<file path="config.mk">
export PLATFORM = asap7
export DESIGN_NAME = irq_pending_flat
export DESIGN_NICKNAME = d
export VERILOG_FILES = /design/src/rtl/irq_pending_if.sv /design/src/rtl/irq_pending.sv /design/src/flat_wrapper.sv
export SDC_FILE = /design/constraint.sdc
export NUM_CORES = 1
export LEC_CHECK = 0
export ABC_AREA = 1
export BUFFER_PORTS_ARGS = -buffer_cell BUFx2_ASAP7_75t_R
export CORE_MARGIN = 0.75
export CORE_UTILIZATION = 41
export CORNER = BC
export DETAILED_ROUTE_END_ITERATION = 16
export GPL_TIMING_DRIVEN = 0
export HOLD_SLACK_MARGIN = 3.0
export PLACE_DENSITY_LB_ADDON = 0.05
export SETUP_SLACK_MARGIN = 30.0
export SLEW_MARGIN = 20
export SYNTH_ARGS = -nofsm -noshare
export SYNTH_HDL_FRONTEND = slang
export SYNTH_SLANG_ARGS = --single-unit
</file>
<file path="constraint.sdc">
# times in ps, capacitances in fF
create_clock -name clk -period 339 [get_ports clk]
set_input_delay 0 -clock clk [delete_from_list [all_inputs] [get_ports clk]]
set_output_delay 0 -clock clk [all_outputs]
set_load 5 [all_outputs]
</file>
<file path="src/rtl/irq_pending_if.sv">
// rtl/irq_pending_if.sv - request/ack/encoder-side signal bundle for irq_pending
interface irq_pending_if #(
    parameter int WIDTH = 8,
    parameter int IDX_W = 3
);
    logic [WIDTH-1:0] irq_in;
    logic [WIDTH-1:0] edge_mode;
    logic [WIDTH-1:0] mask;
    logic             ack;
    logic [IDX_W-1:0] ack_idx;
    logic [WIDTH-1:0] d;
    logic             ena;
    logic [WIDTH-1:0] pending;
    logic [WIDTH-1:0] overrun;

    modport master (
        output irq_in, edge_mode, mask, ack, ack_idx,
        input  d, ena, pending, overrun
    );

    modport slave (
        input  irq_in, edge_mode, mask, ack, ack_idx,
        output d, ena, pending, overrun
    );
endinterface

</file>
<file path="src/rtl/irq_pending.sv">
// rtl/irq_pending.sv - synchronised pending-request capture feeding an 8-to-3 priority encoder
module irq_pending #(
    parameter int WIDTH = 8,
    parameter int IDX_W = 3
) (
    input  logic         clk,
    input  logic         rst_n,
    irq_pending_if.slave bus
);

    logic [WIDTH-1:0] r_s1;
    logic [WIDTH-1:0] r_s2;
    logic [WIDTH-1:0] r_prev;
    logic [WIDTH-1:0] r_pending;
    logic [WIDTH-1:0] r_overrun;
    logic [WIDTH-1:0] r_d;
    logic             r_ena;

    logic [WIDTH-1:0] w_set;
    logic [WIDTH-1:0] w_clr;
    logic [WIDTH-1:0] w_pend_next;
    logic [WIDTH-1:0] w_ovr_next;
    logic [WIDTH-1:0] w_d_next;

    // Indices at or above WIDTH never match, so out-of-range acks are ignored.
    always_comb begin
        w_set       = '0;
        w_clr       = '0;
        w_pend_next = '0;
        w_ovr_next  = '0;
        for (int i = 0; i < WIDTH; i++) begin
            w_set[i]       = bus.edge_mode[i] ? (r_s2[i] & ~r_prev[i]) : r_s2[i];
            w_clr[i]       = bus.ack && (int'(bus.ack_idx) == i);
            w_pend_next[i] = w_set[i] | (r_pending[i] & ~w_clr[i]);
            if (bus.edge_mode[i] && w_set[i] && r_pending[i] && !w_clr[i]) begin
                w_ovr_next[i] = 1'b1;
            end else if (w_clr[i]) begin
                w_ovr_next[i] = 1'b0;
            end else begin
                w_ovr_next[i] = r_overrun[i];
            end
        end
        w_d_next = w_pend_next & bus.mask;
    end

    always_ff @(posedge clk) begin
        if (!rst_n) begin
            r_s1      <= '0;
            r_s2      <= '0;
            r_prev    <= '0;
            r_pending <= '0;
            r_overrun <= '0;
            r_d       <= '0;
            r_ena     <= 1'b0;
        end else begin
            r_s1      <= bus.irq_in;
            r_s2      <= r_s1;
            r_prev    <= r_s2;
            r_pending <= w_pend_next;
            r_overrun <= w_ovr_next;
            r_d       <= w_d_next;
            r_ena     <= |w_d_next;
        end
    end

    assign bus.d       = r_d;
    assign bus.ena     = r_ena;
    assign bus.pending = r_pending;
    assign bus.overrun = r_overrun;

endmodule

</file>
<file path="src/flat_wrapper.sv">
// flat-port wrapper written by rule: the top's interface ports become plain ports
module irq_pending_flat 
#(
    parameter int WIDTH = 8,
    parameter int IDX_W = 3
)
  (clk, rst_n, bus_irq_in, bus_edge_mode, bus_mask, bus_ack, bus_ack_idx, bus_d, bus_ena, bus_pending, bus_overrun);
  irq_pending_if #(.WIDTH(WIDTH), .IDX_W(IDX_W)) bus_i ();
  input  logic clk;
  input  logic rst_n;
  input wire logic [$bits(bus_i.irq_in)-1:0] bus_irq_in;
  input wire logic [$bits(bus_i.edge_mode)-1:0] bus_edge_mode;
  input wire logic [$bits(bus_i.mask)-1:0] bus_mask;
  input wire logic [$bits(bus_i.ack)-1:0] bus_ack;
  input wire logic [$bits(bus_i.ack_idx)-1:0] bus_ack_idx;
  output wire logic [$bits(bus_i.d)-1:0] bus_d;
  output wire logic [$bits(bus_i.ena)-1:0] bus_ena;
  output wire logic [$bits(bus_i.pending)-1:0] bus_pending;
  output wire logic [$bits(bus_i.overrun)-1:0] bus_overrun;
  assign bus_i.irq_in = bus_irq_in;
  assign bus_i.edge_mode = bus_edge_mode;
  assign bus_i.mask = bus_mask;
  assign bus_i.ack = bus_ack;
  assign bus_i.ack_idx = bus_ack_idx;
  assign bus_d = bus_i.d;
  assign bus_ena = bus_i.ena;
  assign bus_pending = bus_i.pending;
  assign bus_overrun = bus_i.overrun;
  irq_pending #(.WIDTH(WIDTH), .IDX_W(IDX_W)) u_core (.clk(clk), .rst_n(rst_n), .bus(bus_i));
endmodule
</file>
<file path="asap7_excerpts/config.mk">
# Excerpt of asap7/config.mk
# A value set with ?= is a default, which the design's own settings replace.
export DONT_USE_CELLS          = *x1p*_ASAP7* *xp*_ASAP7*
export DONT_USE_CELLS          += SDF* ICG*
export MIN_ROUTING_LAYER       ?= M2
export MIN_CLK_ROUTING_LAYER   ?= M4
export MAX_ROUTING_LAYER       ?= M7
</file>
<file path="asap7_excerpts/tech.lef">
# Excerpt of asap7/lef/asap7_tech_1x_201209.lef
LAYER M2
  TYPE ROUTING ;
  DIRECTION HORIZONTAL ;
  WIDTH 0.018 ;
  PITCH 0.045 0.036 ;
END M2
LAYER M3
  TYPE ROUTING ;
  DIRECTION VERTICAL ;
  PITCH 0.036 ;
  WIDTH 0.018 ;
END M3
LAYER M4
  TYPE ROUTING ;
  DIRECTION HORIZONTAL ;
  PITCH 0.048 ;
  WIDTH 0.024 ;
END M4
LAYER M5
  TYPE ROUTING ;
  DIRECTION VERTICAL ;
  PITCH 0.048 ;
  WIDTH 0.024 ;
END M5
LAYER M6
  TYPE ROUTING ;
  DIRECTION HORIZONTAL ;
  PITCH 0.064 ;
  WIDTH 0.032 ;
END M6
LAYER M7
  TYPE ROUTING ;
  DIRECTION VERTICAL ;
  PITCH 0.064 ;
  WIDTH 0.032 ;
  TYPE ROUTING ;
  DIRECTION VERTICAL ;
END M7
# Excerpt of asap7/lef/asap7sc7p5t_28_R_1x_220121a.lef
SITE asap7sc7p5t
  CLASS CORE ;
  SIZE 0.054 BY 0.270 ;
END asap7sc7p5t
</file>
<file path="asap7_excerpts/setRC.tcl">
# Excerpt of asap7/setRC.tcl
# kohm/um and fF/um, for estimates until the routed wires are extracted.
set_layer_rc -layer M2 -resistance 4.62311E-02 -capacitance 1.84542E-01
set_layer_rc -layer M3 -resistance 3.63251E-02 -capacitance 1.53955E-01
set_layer_rc -layer M4 -resistance 2.03083E-02 -capacitance 1.89434E-01
set_layer_rc -layer M5 -resistance 1.93005E-02 -capacitance 1.71593E-01
set_layer_rc -layer M6 -resistance 1.18619E-02 -capacitance 1.76146E-01
set_layer_rc -layer M7 -resistance 1.25311E-02 -capacitance 1.47030E-01
set_wire_rc -signal -resistance 3.23151E-02 -capacitance 1.73323E-01
set_wire_rc -clock -resistance 5.13971E-02 -capacitance 1.44549E-01
</file>
<file path="asap7_excerpts/cells.lib">
/* An excerpt, not the whole library; the values are those that the flow read. Cells: for some kinds
   of gate, the type with the most instances after synthesis (run 1). Some cells of the worst setup
   path after synthesis (run 1) are included. Delay tables are given for some arcs of that path, cut
   to the rows and columns near its slews and loads. Of an arc's conditions, only those that set its
   delay on the path are kept. The other tables are samples, cut to their first index points. Units
   and nominal conditions, the same in each file, are given once. Other cells, attributes and tables
   are omitted. */
/* asap7/lib/NLDM/asap7sc7p5t_AO_RVT_FF_nldm_211120.lib.gz */
library (asap7sc7p5t_AO_RVT_FF_nldm_211120) {
  delay_model : table_lookup;
  capacitive_load_unit (1,ff);
  leakage_power_unit : "1pW";
  time_unit : "1ps";
  voltage_unit : "1V";
  nom_temperature : 0;
  nom_voltage : 0.77;
  operating_conditions (PVT_0P77V_0C) {
    process : 1;
    temperature : 0;
    voltage : 0.77;
  }
  lu_table_template (delay_template_7x7_x1) {
    variable_1 : input_net_transition;
    variable_2 : total_output_net_capacitance;
  }
  cell (AOI21x1_ASAP7_75t_R) {
    area : 0.11664;
    leakage_power () {
      value : 80.7926;
    }
    pin (Y) {
      direction : output;
      function : "(!A1 * !B) + (!A2 * !B)";
      max_capacitance : 23.04;
      timing () {
        related_pin : "A2";
        timing_sense : negative_unate;
        timing_type : combinational;
        cell_rise (delay_template_7x7_x1) {
          index_1 ("10, 20, 40");
          index_2 ("0.36, 0.72");
          values ( \
            "7.76555, 8.77546", \
            "9.39493, 10.5845", \
            "11.7534, 13.1869" \
          );
        }
      }
    }
    pin (A1) {
      direction : input;
      capacitance : 1.23979;
    }
    pin (A2) {
      direction : input;
      capacitance : 1.08977;
    }
    pin (B) {
      direction : input;
      capacitance : 1.24162;
    }
  }
}
/* asap7/lib/NLDM/asap7sc7p5t_INVBUF_RVT_FF_nldm_220122.lib.gz */
library (asap7sc7p5t_INVBUF_RVT_FF_nldm_211120) {
  lu_table_template (delay_template_7x7_x1) {
    variable_1 : input_net_transition;
    variable_2 : total_output_net_capacitance;
  }
  cell (INVx1_ASAP7_75t_R) {
    area : 0.04374;
    leakage_power () {
      value : 32.6162;
    }
    pin (Y) {
      direction : output;
      function : "!A";
      max_capacitance : 46.08;
      timing () {
        related_pin : "A";
        timing_sense : negative_unate;
        timing_type : combinational;
        cell_rise (delay_template_7x7_x1) {
          index_1 ("5, 10, 20");
          index_2 ("0.72, 1.44");
          values ( \
            "5.14806, 7.10554", \
            "6.61307, 8.77241", \
            "8.68634, 11.5546" \
          );
        }
      }
    }
    pin (A) {
      direction : input;
      capacitance : 0.683716;
    }
  }
}
/* asap7/lib/NLDM/asap7sc7p5t_OA_RVT_FF_nldm_211120.lib.gz */
library (asap7sc7p5t_OA_RVT_FF_nldm_211120) {
  lu_table_template (delay_template_7x7_x1) {
    variable_1 : input_net_transition;
    variable_2 : total_output_net_capacitance;
  }
  cell (OA21x2_ASAP7_75t_R) {
    area : 0.10206;
    leakage_power () {
      value : 118.393;
    }
    pin (Y) {
      direction : output;
      function : "(A1 * B) + (A2 * B)";
      max_capacitance : 92.16;
      timing () {
        related_pin : "B";
        timing_sense : positive_unate;
        timing_type : combinational;
        when : "(A1 * !A2)";
        cell_rise (delay_template_7x7_x1) {
          index_1 ("5, 10, 20, 40");
          index_2 ("1.44, 2.88");
          values ( \
            "16.2206, 18.7715", \
            "17.1387, 19.688", \
            "18.9316, 21.4773", \
            "21.713, 24.3251" \
          );
        }
      }
    }
    pin (A1) {
      direction : input;
      capacitance : 0.618357;
    }
    pin (A2) {
      direction : input;
      capacitance : 0.64849;
    }
    pin (B) {
      direction : input;
      capacitance : 0.636321;
    }
  }
}
/* asap7/lib/NLDM/asap7sc7p5t_SIMPLE_RVT_FF_nldm_211120.lib.gz */
library (asap7sc7p5t_SIMPLE_RVT_FF_nldm_250407) {
  lu_table_template (delay_template_7x7) {
    variable_1 : input_net_transition;
    variable_2 : total_output_net_capacitance;
  }
  power_lut_template (power_template_7x7) {
    variable_1 : input_transition_time;
    variable_2 : total_output_net_capacitance;
  }
  cell (NAND2x1_ASAP7_75t_R) {
    area : 0.08748;
    pin (Y) {
      direction : output;
      function : "(!A) + (!B)";
      max_capacitance : 46.08;
      timing () {
        related_pin : "A";
        timing_sense : negative_unate;
        timing_type : combinational;
        cell_rise (delay_template_7x7) {
          index_1 ("10, 20");
          index_2 ("0.72, 1.44, 2.88");
          values ( \
            "9.39398, 11.4082, 15.3268", \
            "12.2943, 14.6909, 18.764" \
          );
        }
      }
    }
    pin (A) {
      direction : input;
      capacitance : 1.07898;
    }
    pin (B) {
      direction : input;
      capacitance : 1.08055;
    }
  }
  cell (NOR2x1_ASAP7_75t_R) {
    area : 0.08748;
    cell_leakage_power : 45.8729;
    leakage_power () {
      value : 45.8729;
    }
    pin (Y) {
      direction : output;
      function : "(!A * !B)";
      max_capacitance : 46.08;
      internal_power () {
        related_pin : "B";
        rise_power (power_template_7x7) {
          index_1 ("5, 10");
          index_2 ("0.72, 1.44, 2.88");
          values ( \
            "0.582777, 0.596245, 0.607077", \
            "0.567803, 0.578972, 0.593691" \
          );
        }
      }
    }
    pin (A) {
      direction : input;
      capacitance : 1.08944;
    }
    pin (B) {
      direction : input;
      capacitance : 1.10419;
    }
  }
}
/* asap7/lib/NLDM/asap7sc7p5t_SEQ_RVT_FF_nldm_220123.lib */
library (asap7sc7p5t_SEQ_RVT_FF_nldm_220123) {
  lu_table_template (delay_template_7x7) {
    variable_1 : input_net_transition;
    variable_2 : total_output_net_capacitance;
  }
  power_lut_template (passive_power_template_7x1) {
    variable_1 : input_transition_time;
  }
  cell (DFFHQNx1_ASAP7_75t_R) {
    area : 0.2916;
    leakage_power () {
      value : 150.698;
    }
    pin (QN) {
      direction : output;
      function : "IQN";
      max_capacitance : 46.08;
      timing () {
        related_pin : "CLK";
        timing_sense : non_unate;
        timing_type : rising_edge;
        cell_fall (delay_template_7x7) {
          index_1 ("5, 10, 20");
          index_2 ("1.44, 2.88");
          values ( \
            "35.789, 41.5655", \
            "37.3171, 43.095", \
            "40.0331, 45.8049" \
          );
        }
      }
    }
    pin (CLK) {
      direction : input;
      capacitance : 0.52201;
      internal_power () {
        when : "(!D * !QN)";
        fall_power (passive_power_template_7x1) {
          index_1 ("5, 10, 20");
          values ( \
            "0.729938, 0.724046, 0.718802" \
          );
        }
      }
    }
    pin (D) {
      direction : input;
      capacitance : 0.62135;
    }
    ff (IQN,IQNN) {
      clocked_on : "CLK";
      next_state : "!D";
    }
  }
}
</file>
### The excerpt's cells in the synthesized netlist (run 1)

Cells by type:

| cell type | count | area of all instances (um^2) |
|---|---|---|
| DFFHQNx1 | 49 | 14.288 |
| INVx1 | 42 | 1.837 |
| NOR2x1 | 26 | 2.274 |
| OA21x2 | 16 | 1.633 |
| AOI21x1 | 13 | 1.516 |
| NAND2x1 | 8 | 0.700 |
| other types (11) | 50 | 5.234 |
| all cells | 204 | 27.483 |

### Worst setup path after synthesis (run 1), arc by arc

OpenSTA, ideal clock, no wires.

| start of the path | value |
|---|---|
| path type | register to register |
| clock arrival at the launching flip-flop | 0.0 ps |

Arc by arc:

| cell type | timing arc | transitions | slew at the input (ps) | load capacitance (fF) | cell delay (ps) |
|---|---|---|---|---|---|
| DFFHQNx1 | CLK->QN | rise->fall | 0.0 | 1.77 | 35.6 |
| INVx1 | A->Y | fall->rise | 19.1 | 1.29 | 10.7 |
| OA21x2 | B->Y | rise->rise | 12.9 | 1.89 | 18.5 |
| OAI21x1 | A1->Y | rise->fall | 10.1 | 2.15 | 9.7 |
| NAND2x1 | A->Y | fall->rise | 15.5 | 1.05 | 12.0 |
| NOR2x1 | A->Y | rise->fall | 13.4 | 1.09 | 10.3 |
| AOI21x1 | A2->Y | fall->rise | 11.3 | 0.62 | 8.7 |

| at the end point | value |
|---|---|
| arrival | 105.4 ps |
| required time | 325.0 ps |
| setup slack | 219.5 ps |

==> run_results.csv, run 1 <==
group,metric,value,unit
pwr,p_total,0.430,mW
floorplan,ioPinCount,55,
critical_path,end_kind,"flop",
floorplan,fp.dieW,9.69,um
critical_path,required,372,ps
critical_path,crit_fanout,2,
worst_hold_path,hold_class,"in2reg",
sta,grt_setup_unrepaired,"no",
drt,drc,0,
place,dp_hpwl,356,um
layout,antenna_cells,0,
pwr,p_per_area,10500,nW/um^2
floorplan,die_y,9.69,um
layout,drive_above_1_share,54.1,%
drt,via_count,2143,
critical_path,crit_type,"reg2reg",
drt,vias_per_cell,5.08,
place,portBuffers,54,
floorplan,core_area,66.0,um^2
sta,fin_skew,4.05,ps
layout,area_growth,49.2,%
clock_network,clock-sinks,49,
floorplan,start_util,41.6,%
grt,gr-total-overflow,0,
sta,min_period,128,ps
critical_path,r2r_slack,211,ps
worst_hold_path,worstHoldStart,"bus_edge_mode[0]",
critical_path,crit_arrival,161,ps
sta,whs,4.56,ps
clock_network,cts_tree,"built",
clock_network,clk_path_buf_depth,2,
clock_network,cts_made_buffers,5,
layout,final_nets,391,
worst_hold_path,holdPathEnd,"u_core.bus.pending[0]",
place,gp_congestion,0.511,
critical_path,r2r-start,"u_core.r_s2[3]",
layout,fin_util,62.1,%
critical_path,r2r_end,"u_core.bus.d[3]",
sta,layout_setup_ws,211,ps
synth,yosysUniqueCellTypes,17,
worst_hold_path,min_path_cells,5,
pwr,total_leakage_power,24.6,nW
drt,drt_first_pass_iters,2,
flow_run,cap_violations,0,
place,place_ws,214,ps
drt,drt_iter0_drc,20,
clock_network,postCtsSetupBuffers,0,
clock_network,cts_resized,0,
sta,tns,0,ps
floorplan,rows,30,
synth,synth_area,27.5,um^2
sta,hold_viol_final,0,
synth,synth_top_cell_by_area,"DFFHQNx1",
synth,synth-seq-cells,49,
sta,setup_viol_count_final,0,
critical_path,r2r_cells,6,
clock_network,htree_levels,2,
drt,finalWirelength,509,um
synth,syn-num-nets,234,
synth,synthArstFlopShare,0,%
clock_network,path_clk_slew,32,ps
drt,wl_per_cell,1.21,um
grt,grt_pass1_wl,862,um
synth,synth_cells,204,
synth,yosysTopAreaCellShare,52.0,%
clock_network,cts-root-buf,"BUFx2",
synth,synth_most_common_cell,"DFFHQNx1",
synth,synth_area_leaders,"DFFHQNx1 52%, NOR2x1 8.3%, INVx1 6.7%, OA21x2 5.9%, AOI21x1 5.5%",
outcome,status,"completed",
grt,gr-usage-all-layers,7.43,%
synth,ys_warn_count,1,
grt,grt_max_degree,15,
synth,post_synth.cell_area_avg,0.135,um^2
clock_network,clkLatencyLatePin,41,ps
sta,tightest_slew,51.0,ps
sta,slew_viol_final,0,
synth,seq_area_frac_synth,52.0,%
synth,synth_flop_cell,"DFFHQNx1",
sta,relSlewSlack,84.1,%
sta,min_period_over_period,37.8,%
drt,ant_nets,0,
floorplan,dieArea,93.8,um^2
critical_path,startpoint_type,"flop",
grt,grt_pass1_vias,2190,
synth,synthTopCellsByCount,"49 x DFFHQNx1, 42 x INVx1, 26 x NOR2x1",
sta,fmax,7.80,GHz
pwr,ir_worst_vdd,0.00273,V
[cell families after synthesis]
kind of cell | after synthesis | share of synthesized area [%]
simple gates | 60 | 20.5
buf+inv | 50 | 8.86
flops | 49 | 52.0
compound gates | 45 | 18.7
[layer usage]
metal | routed length [um] | track usage [%] | vias up
M5 | 18 | 2.21 | 0
M1 | - | - | 936
M6 | 0 | 0 | 0
M7 | 0 | 0 | -
M2 | 203 | 15.3 | 1086
M4 | 36 | 2.66 | 34
M3 | 251 | 15.8 | 87
[final cells by class]
class,count,area (um^2)
timing repair buffer,150,10.9
buffer,5,0.379
multi-input combinational,105,10.8
sequential,49,14.3
inverter,45,2.06
fill,374,25.0
tap,60,1.75
clock buffer,8,0.831
[worst max-delay path by stage]
stage / slack, ps / cells past startpoint / end / from
6_report: 211 / 6 / u_core.bus.d[3] / u_core.r_s2[3]
4_1_cts: 210 / 6 / u_core.bus.ena / u_core.r_s2[4]
5_1_grt: 204 / 6 / u_core.bus.ena / u_core.r_s2[4]
3_3_place_gp: 214 / 6 / u_core.bus.ena / u_core.r_s2[4]
3_5_place_dp: 214 / 6 / u_core.bus.ena / u_core.r_s2[4]
2_1_floorplan: 220 / 6 / u_core.bus.ena / u_core.r_s2[0]
[what timing repair did]
item | in CTS | in global routing
hold endpoints to repair | 40 | 1
hold buffers | 95 | 1
setup endpoints to repair | 0 | 0
[sequential cells by signal, summed over array words and instances (netlist names)]
register            count
u_core.bus.d            8
u_core.r_s2             8
u_core.r_s1             8
u_core.bus.overrun      8
u_core.bus.ena          1
u_core.bus.pending      8
u_core.r_prev           8
[worst max-delay path, stage by stage, from the launching register on]
cell and delay (ps):
DFFHQNx1 44, INVx1 11, OA21x2 19, OAI21x1 9
BUFx2 16, NOR2x1 6, BUFx2 14
[stage by stage]
step / std cells / cell area, um^2
6_report: 422 / 41.0
2_1_floorplan: 204 / 27.5
3_3_place_gp: 318 / 33.2
5_1_grt: 422 / 41.0
3_5_place_dp: 318 / 33.2
4_1_cts: 421 / 40.9
[layout by cell type, fill, tap and decap left out, drive strengths merged]
master and instances:
NAND2 8, AOI21 13, OA21 16, AND2 10
DFFHQN 49, AOI211 4, INV 45, AO21 4
NOR2 30, AND3 12, BUF 163, OAI21 8
[power breakdown]
group | switching [mW] | internal (mW) | total [mW]
clock network | 0.0688 | 0.0543 | 0.123
logic | 0.0378 | 0.0393 | 0.0771
registers | 0.00436 | 0.225 | 0.230
total | 0.111 | 0.319 | 0.430
(Power assumes the default switching activity.)
==> run 2: changes to the inputs <==
--- a/config.mk
+++ b/config.mk
@@ -5,7 +5,7 @@
 export SDC_FILE = /design/constraint.sdc
 export NUM_CORES = 1
 export LEC_CHECK = 0
-export ABC_AREA = 1
+export ABC_AREA = 0
 export BUFFER_PORTS_ARGS = -buffer_cell BUFx2_ASAP7_75t_R
 export CORE_MARGIN = 0.75
 export CORE_UTILIZATION = 41
==> constraint.sdc (replaced) <==
# times in ps, capacitances in fF
create_clock -name clk -period 105 [get_ports clk]
set_input_delay 0 -clock clk [delete_from_list [all_inputs] [get_ports clk]]
set_output_delay 0 -clock clk [all_outputs]
set_load 5 [all_outputs]
==> run 2 against run 1 <==
Net effect:
- the flow now finishes with violations (setup timing)
- final cell count down 3.1%
- largest power group unchanged
- setup slack got worse by 230 ps
- core utilization up 3.3 points
- hold slack got worse by 0.69 ps
==> run_results.csv, run 2 <==
group,metric,value,unit
outcome,status,"complete, but fails checks",
outcome,violations,"setup timing",
critical_path,crit_buf_inv,1,
worst_hold_path,worstHoldStart,"bus_ack_idx[0]",
critical_path,end_kind,"flop",
pwr,total_leakage_power,27.2,nW
sta,relSlewSlack,89.0,%
critical_path,crit_fanout,3,
grt,grt_max_degree,15,
critical_path,required,147,ps
floorplan,die_y,9.53,um
layout,final_cell_mix,"114 x BUFx2, 49 x DFFHQNx1, 44 x INVx1",
synth,yosysUniqueCellTypes,21,
worst_hold_path,hold_class,"in2reg",
synth,synth_area,26.4,um^2
clock_network,cts_tree,"built",
layout,final_nets,380,
clock_network,htree_levels,2,
drt,wl_per_cell,1.34,um
synth,synth_top_cell_by_area,"DFFHQNx1",
critical_path,crit_arrival,169,ps
place,gp_congestion,0.560,
sta,layout_setup_ws,-22.4,ps
clock_network,clock-sinks,49,
critical_path,crit_type,"reg2reg",
critical_path,r2r_cells,5,
drt,via_count,2156,
floorplan,core_area,62.6,um^2
grt,grt_pass1_wl,883,um
pwr,p_seq_share,53.0,%
synth,synth_most_common_cell,"INVx1",
worst_hold_path,min_path_cells,3,
clock_network,clk_path_buf_depth,2,
sta,fin_skew,3.75,ps
sta,tightest_slew,35.1,ps
critical_path,slowest_stage,"DFFHQNx1",
synth,synth_cells,202,
sta,min_period,127,ps
synth,yosysTopAreaCellShare,54.1,%
sta,setup_viol_count_final,32,
floorplan,dieArea,90.8,um^2
clock_network,path_clk_slew,31,ps
sta,fmax,7.85,GHz
layout,area_growth,54.9,%
synth,synthTopCellsByCount,"52 x INVx1, 49 x DFFHQNx1, 33 x AND2x2",
pwr,ir_worst_vdd,0.00789,V
synth,post_synth.cell_area_avg,0.131,um^2
place,place_ws,-31.9,ps
pwr,power.switching,0.339,mW
synth,syn-num-nets,232,
layout,final_cells,409,
floorplan,fp.dieW,9.53,um
synth,synth_area_leaders,"DFFHQNx1 54%, AND2x2 11%, INVx1 8.6%, OA21x2 3.9%, OA211x2 3.5%",
pwr,netSwitchingFraction,24.4,%
clock_network,cts-root-buf,"BUFx2",
worst_hold_path,holdPathEnd,"u_core.bus.overrun[2]",
layout,drive_above_1_share,63.8,%
clock_network,cts_made_buffers,5,
pwr,power.share.combinational,18.6,%
drt,drt_iter0_drc,20,
drt,finalWirelength,547,um
critical_path,r2r-start,"u_core.r_s2[4]",
floorplan,ioPinCount,55,
critical_path,slowest_delay,40,ps
pwr,clkPwrFrac,28.4,%
clock_network,clkLatencyLatePin,42,ps
sta,min_period_over_period,121,%
pwr,p_int,1.05,mW
grt,gr-usage-all-layers,7.86,%
drt,ant_nets,0,
synth,ys_warn_count,1,
critical_path,crit_family,"compound AO/OA/AOI/OAI gates",
synth,synthArstFlopShare,0,%
drt,vias_per_cell,5.27,
synth,seq_area_frac_synth,54.1,%
pwr,p_per_area,34000,nW/um^2
grt,grt_pass1_vias,2135,
place,dp_hpwl,358,um
floorplan,rows,29,
critical_path,r2r_end,"u_core.bus.ena",
sta,grt_setup_unrepaired,"yes",
critical_path,startpoint_type,"flop",
layout,antenna_cells,0,
critical_path,r2r_slack,-22,ps
synth,synth-seq-cells,49,
sta,slew_viol_final,0,
synth,synth_flop_cell,"DFFHQNx1",
flow_run,cap_violations,0,
drt,drc,0,
sta,hold_viol_final,0,
drt,drt_first_pass_iters,3,
floorplan,start_util,42.2,%
critical_path,crit_chain,"INVx1 > OA21x2 > AO22x2 > OR4x1 > OA31x2",
place,portBuffers,53,
layout,n_fill_cell,346,
place,placedCellCount,313,
grt,gr-total-overflow,0,
layout,final_common_cell,"BUFx2",
==> run 2: changes by cell type in the layout (fill, tap and decap cells not counted), moves of 11 or more <==
| cell | change |
|---|---|
| AND2x2 | +19 |
| NOR2x1 | -25 |
| BUFx3 | +25 |
| BUFx6f | +11 |
| AOI21x1 | -13 |
| BUFx2 | -45 |
==> run 2: how the worst max path moves through the flow <==
| stage | from | end | slack, ps | depth (start not counted) |
|---|---|---|---|---|
| after floorplan | u_core.bus.pending[6] | u_core.bus.ena | -24 | 4 |
| after global placement | bus_ack_idx[0] | u_core.bus.ena | -32 | 6 |
| after detailed placement | bus_ack_idx[0] | u_core.bus.ena | -32 | 6 |
| after CTS | u_core.r_s2[7] | u_core.bus.ena | -22 | 5 |
| after global routing | u_core.r_s2[4] | u_core.bus.ena | -26 | 5 |
| final | u_core.r_s2[4] | u_core.bus.ena | -22 | 5 |
==> run 2: metal layers <==
metal	vias up	routed length [um]	track usage [%]
M1	933	-	-
M2	1079	217	16.1
M3	117	263	16.5
M4	27	47	2.90
M5	0	19	2.50
M6	0	0	0
M7	-	0	0
==> run 2: per-stage QoR <==
stage | utilization, % | power, mW | hold WS [ps] | instance area (um^2) | setup TNS, ps
floorplan | - | 0.874 | 0.542 | 26.5 | -43.2
global placement | 51.3 | 0.931 | 13.7 | 32.1 | -43.8
detailed placement | 51.3 | 0.931 | 13.8 | 32.1 | -45.3
CTS | 63.8 | 1.39 | 3.31 | 39.9 | -130
global route | 65.4 | 1.43 | 3.06 | 40.9 | -340
finish | 65.4 | 1.39 | 3.87 | 40.9 | -153
==> run 2: layout make-up <==
type / count / area (um^2) / area share (%)
inverter: 53 / 2.46 / 6.02
timing repair buffer: 141 / 11.5 / 28.0
multi-input combinational: 95 / 9.81 / 24.0
tap: 58 / 1.69 / 4.13
clock buffer: 8 / 0.831 / 2.03
buffer: 5 / 0.365 / 0.891
sequential: 49 / 14.3 / 34.9
==> run 2: repair_timing <==
action | CTS | global route
hold endpoints to repair | 33 | 0
pin swaps | 7 | 3
hold buffers | 76 | 0
endpoints found under the setup margin | 50 | 56
gates resized for setup | 43 | 11
setup buffers | 7 | 5
==> run 2: logic make-up (layout without fill, tap and decap cells) <==
family,Yosys count,in the layout,synth area share [%]
buf+inv,58,207,10.3
simple gates,64,64,22.4
compound gates,31,31,13.3
flops,49,49,54.1
==> run 2: worst register-to-register path, stage by stage (launching register included) <==
cell and delay, ps:
DFFHQNx1 40, INVx1 10, OA21x2 16, AO22x2 20
OR4x1 25, OA31x2 17
==> run 2: power by group through the flow <==
stage	clock network [mW]	logic, mW	registers (mW)
after floorplan	0	0.111	0.763
after global placement	0	0.168	0.764
after detailed placement	0	0.168	0.764
after CTS	0.401	0.248	0.737
after global routing	0.418	0.270	0.739
final	0.395	0.259	0.737
==> run 3: changes to the inputs <==
--- a/config.mk
+++ b/config.mk
@@ -13,9 +13,8 @@
 export DETAILED_ROUTE_END_ITERATION = 16
 export GPL_TIMING_DRIVEN = 0
 export HOLD_SLACK_MARGIN = 3.0
-export PLACE_DENSITY_LB_ADDON = 0.05
+export PLACE_DENSITY = 0.71
 export SETUP_SLACK_MARGIN = 30.0
-export SLEW_MARGIN = 20
 export SYNTH_ARGS = -nofsm -noshare
 export SYNTH_HDL_FRONTEND = slang
 export SYNTH_SLANG_ARGS = --single-unit
==> run 3 against run 2 <==
Net effect:
- the flow still finishes with violations (setup timing)
- die area did not move
- final area rose by 0.50%
- clock power rose by 39%
- register-to-register slack barely moved
- first-iteration DRC count rose by 40%
- sequential share of layout area fell by 0.17 points
- total power rose by 11%
- via count rose by 3.1%
==> run_results.csv, run 3 (synthesized netlist as in run 2, its figures left out) <==
group,metric,value,unit
outcome,status,"complete, but fails checks",
outcome,violations,"setup timing",
sta,min_period,128,ps
clock_network,cts_made_buffers,5,
critical_path,crit_chain,"INVx1 > OA21x2 > AO22x2 > OR4x1 > OA31x2",
sta,min_period_over_period,122,%
critical_path,crit_fanout,2,
sta,tns,-161,ps
pwr,p_per_area,37600,nW/um^2
drt,drt_first_pass_iters,4,
critical_path,crit_buf_inv,1,
worst_hold_path,hold_class,"in2reg",
sta,fin_skew,3.47,ps
critical_path,crit_type,"reg2reg",
clock_network,htree_levels,2,
drt,ant_nets,0,
pwr,netSwitchingFraction,22.6,%
floorplan,rows,29,
drt,via_count,2223,
clock_network,clk_path_buf_depth,2,
pwr,clkPwrFrac,35.6,%
place,portBuffers,53,
layout,final_cell_mix,"117 x BUFx2, 49 x DFFHQNx1, 44 x INVx1",
sta,relSlewSlack,89.9,%
drt,finalWirelength,559,um
place,place_ws,-30.8,ps
sta,hold_viol_final,0,
pwr,power.share.combinational,16.6,%
critical_path,slowest_stage,"DFFHQNx1",
grt,grt_pass1_vias,2200,
layout,area_growth,55.6,%
drt,wl_per_cell,1.37,um
clock_network,cts-root-buf,"BUFx2",
sta,layout_setup_ws,-23.3,ps
critical_path,end_kind,"flop",
floorplan,dieArea,90.8,um^2
sta,fmax,7.80,GHz
grt,grt_max_degree,16,
layout,final_nets,380,
sta,grt_setup_unrepaired,"yes",
drt,drc,0,
grt,gr-usage-all-layers,7.91,%
pwr,power.switching,0.349,mW
floorplan,start_util,42.2,%
grt,gr-total-overflow,0,
clock_network,clkLatencyLatePin,42,ps
floorplan,fp.dieW,9.53,um
place,dp_hpwl,358,um
layout,drive_above_1_share,63.5,%
place,gp_congestion,0.561,
layout,regArea,14.3,um^2
pwr,p_total,1.55,mW
critical_path,r2r_slack,-23,ps
sta,slew_viol_final,0,
critical_path,crit_arrival,170,ps
critical_path,required,147,ps
layout,fin_util,65.7,%
pwr,p_seq_share,47.7,%
drt,drt_iter0_drc,28,
sta,tightest_slew,32.4,ps
sta,whs,4.33,ps
clock_network,clock-sinks,49,
pwr,p_int,1.20,mW
pwr,total_leakage_power,27.3,nW
critical_path,slowest_delay,41,ps
clock_network,path_clk_slew,32,ps
floorplan,core_area,62.6,um^2
floorplan,die_y,9.53,um
layout,final_common_cell,"BUFx2",
floorplan,ioPinCount,55,
layout,multi_input_area,9.68,um^2
grt,grt_pass1_wl,888,um
clock_network,cts_tree,"built",
layout,n_fill_cell,316,
drt,vias_per_cell,5.44,
sta,setup_viol_count_final,28,
flow_run,cap_violations,0,
critical_path,startpoint_type,"flop",
pwr,ir_worst_vdd,0.00902,V
layout,antenna_cells,0,
critical_path,crit_family,"compound AO/OA/AOI/OAI gates",
## run 3: changes by cell type in the layout (fill, tap and decap cells not counted)
cell	previous run	this run
AND2x2	27	29
AND2x4	6	4
AO22x1	1	2
AO22x2	3	2
BUFx12	1	2
BUFx2	114	117
BUFx24	0	1
BUFx3	26	24
BUFx4f	2	0
BUFx6f	11	10
## run 3: path summary, 6_finish.rpt
path | from | endpoint | cells after the start
worst min-delay path | bus_mask[6] | u_core.bus.d[6] | 5
worst max-delay path | u_core.r_s2[4] | u_core.bus.ena | 5
worst max register to register | u_core.r_s2[4] | u_core.bus.ena | 5
worst min register to register | u_core.r_s1[3] | u_core.r_s2[3] | 2
## run 3: through the flow
stage,std cells,cell area (um^2)
CTS,404,40.3
floorplan,202,26.5
global placement,313,32.1
detailed placement,313,32.1
global route,409,41.1
finish,409,41.1
## run 3: per-layer routing
layer	global-route usage (%)	vias up	routed length, um
M1	-	933	-
M2	16.0	1126	208
M3	16.6	134	279
M4	3.54	30	53
M5	2.16	0	17
M6	0	0	0
M7	0	-	0
## run 3: timing repair
action | CTS | global route
setup endpoints to repair | 50 | 56
pin swaps | 6 | 5
resized for setup | 41 | 9
endpoints found under the hold margin | 43 | 3
setup buffers | 6 | 3
hold buffers | 77 | 2
## run 3: area by class of cell
class | count | area share (%)
timing repair buffer | 141 | 27.6
tap | 58 | 4.11
multi-input combinational | 95 | 23.5
sequential | 49 | 34.8
buffer | 5 | 0.887
clock buffer | 8 | 3.09
inverter | 53 | 5.99
## run 3: worst min-delay path: cells and delay by family
kind / cells / cell delay (ps)
buffers and inverters: 4 / 49
and+or+nand+nor: 1 / 11
## run 3: power by group through the flow
| stage | clock (mW) | sequential, mW | combinational (mW) |
|---|---|---|---|
| final | 0.551 | 0.737 | 0.257 |
| after global routing | 0.578 | 0.739 | 0.269 |
| after CTS | 0.555 | 0.737 | 0.246 |
| after detailed placement | 0 | 0.764 | 0.168 |
| after global placement | 0 | 0.764 | 0.167 |
| after floorplan | 0 | 0.763 | 0.111 |
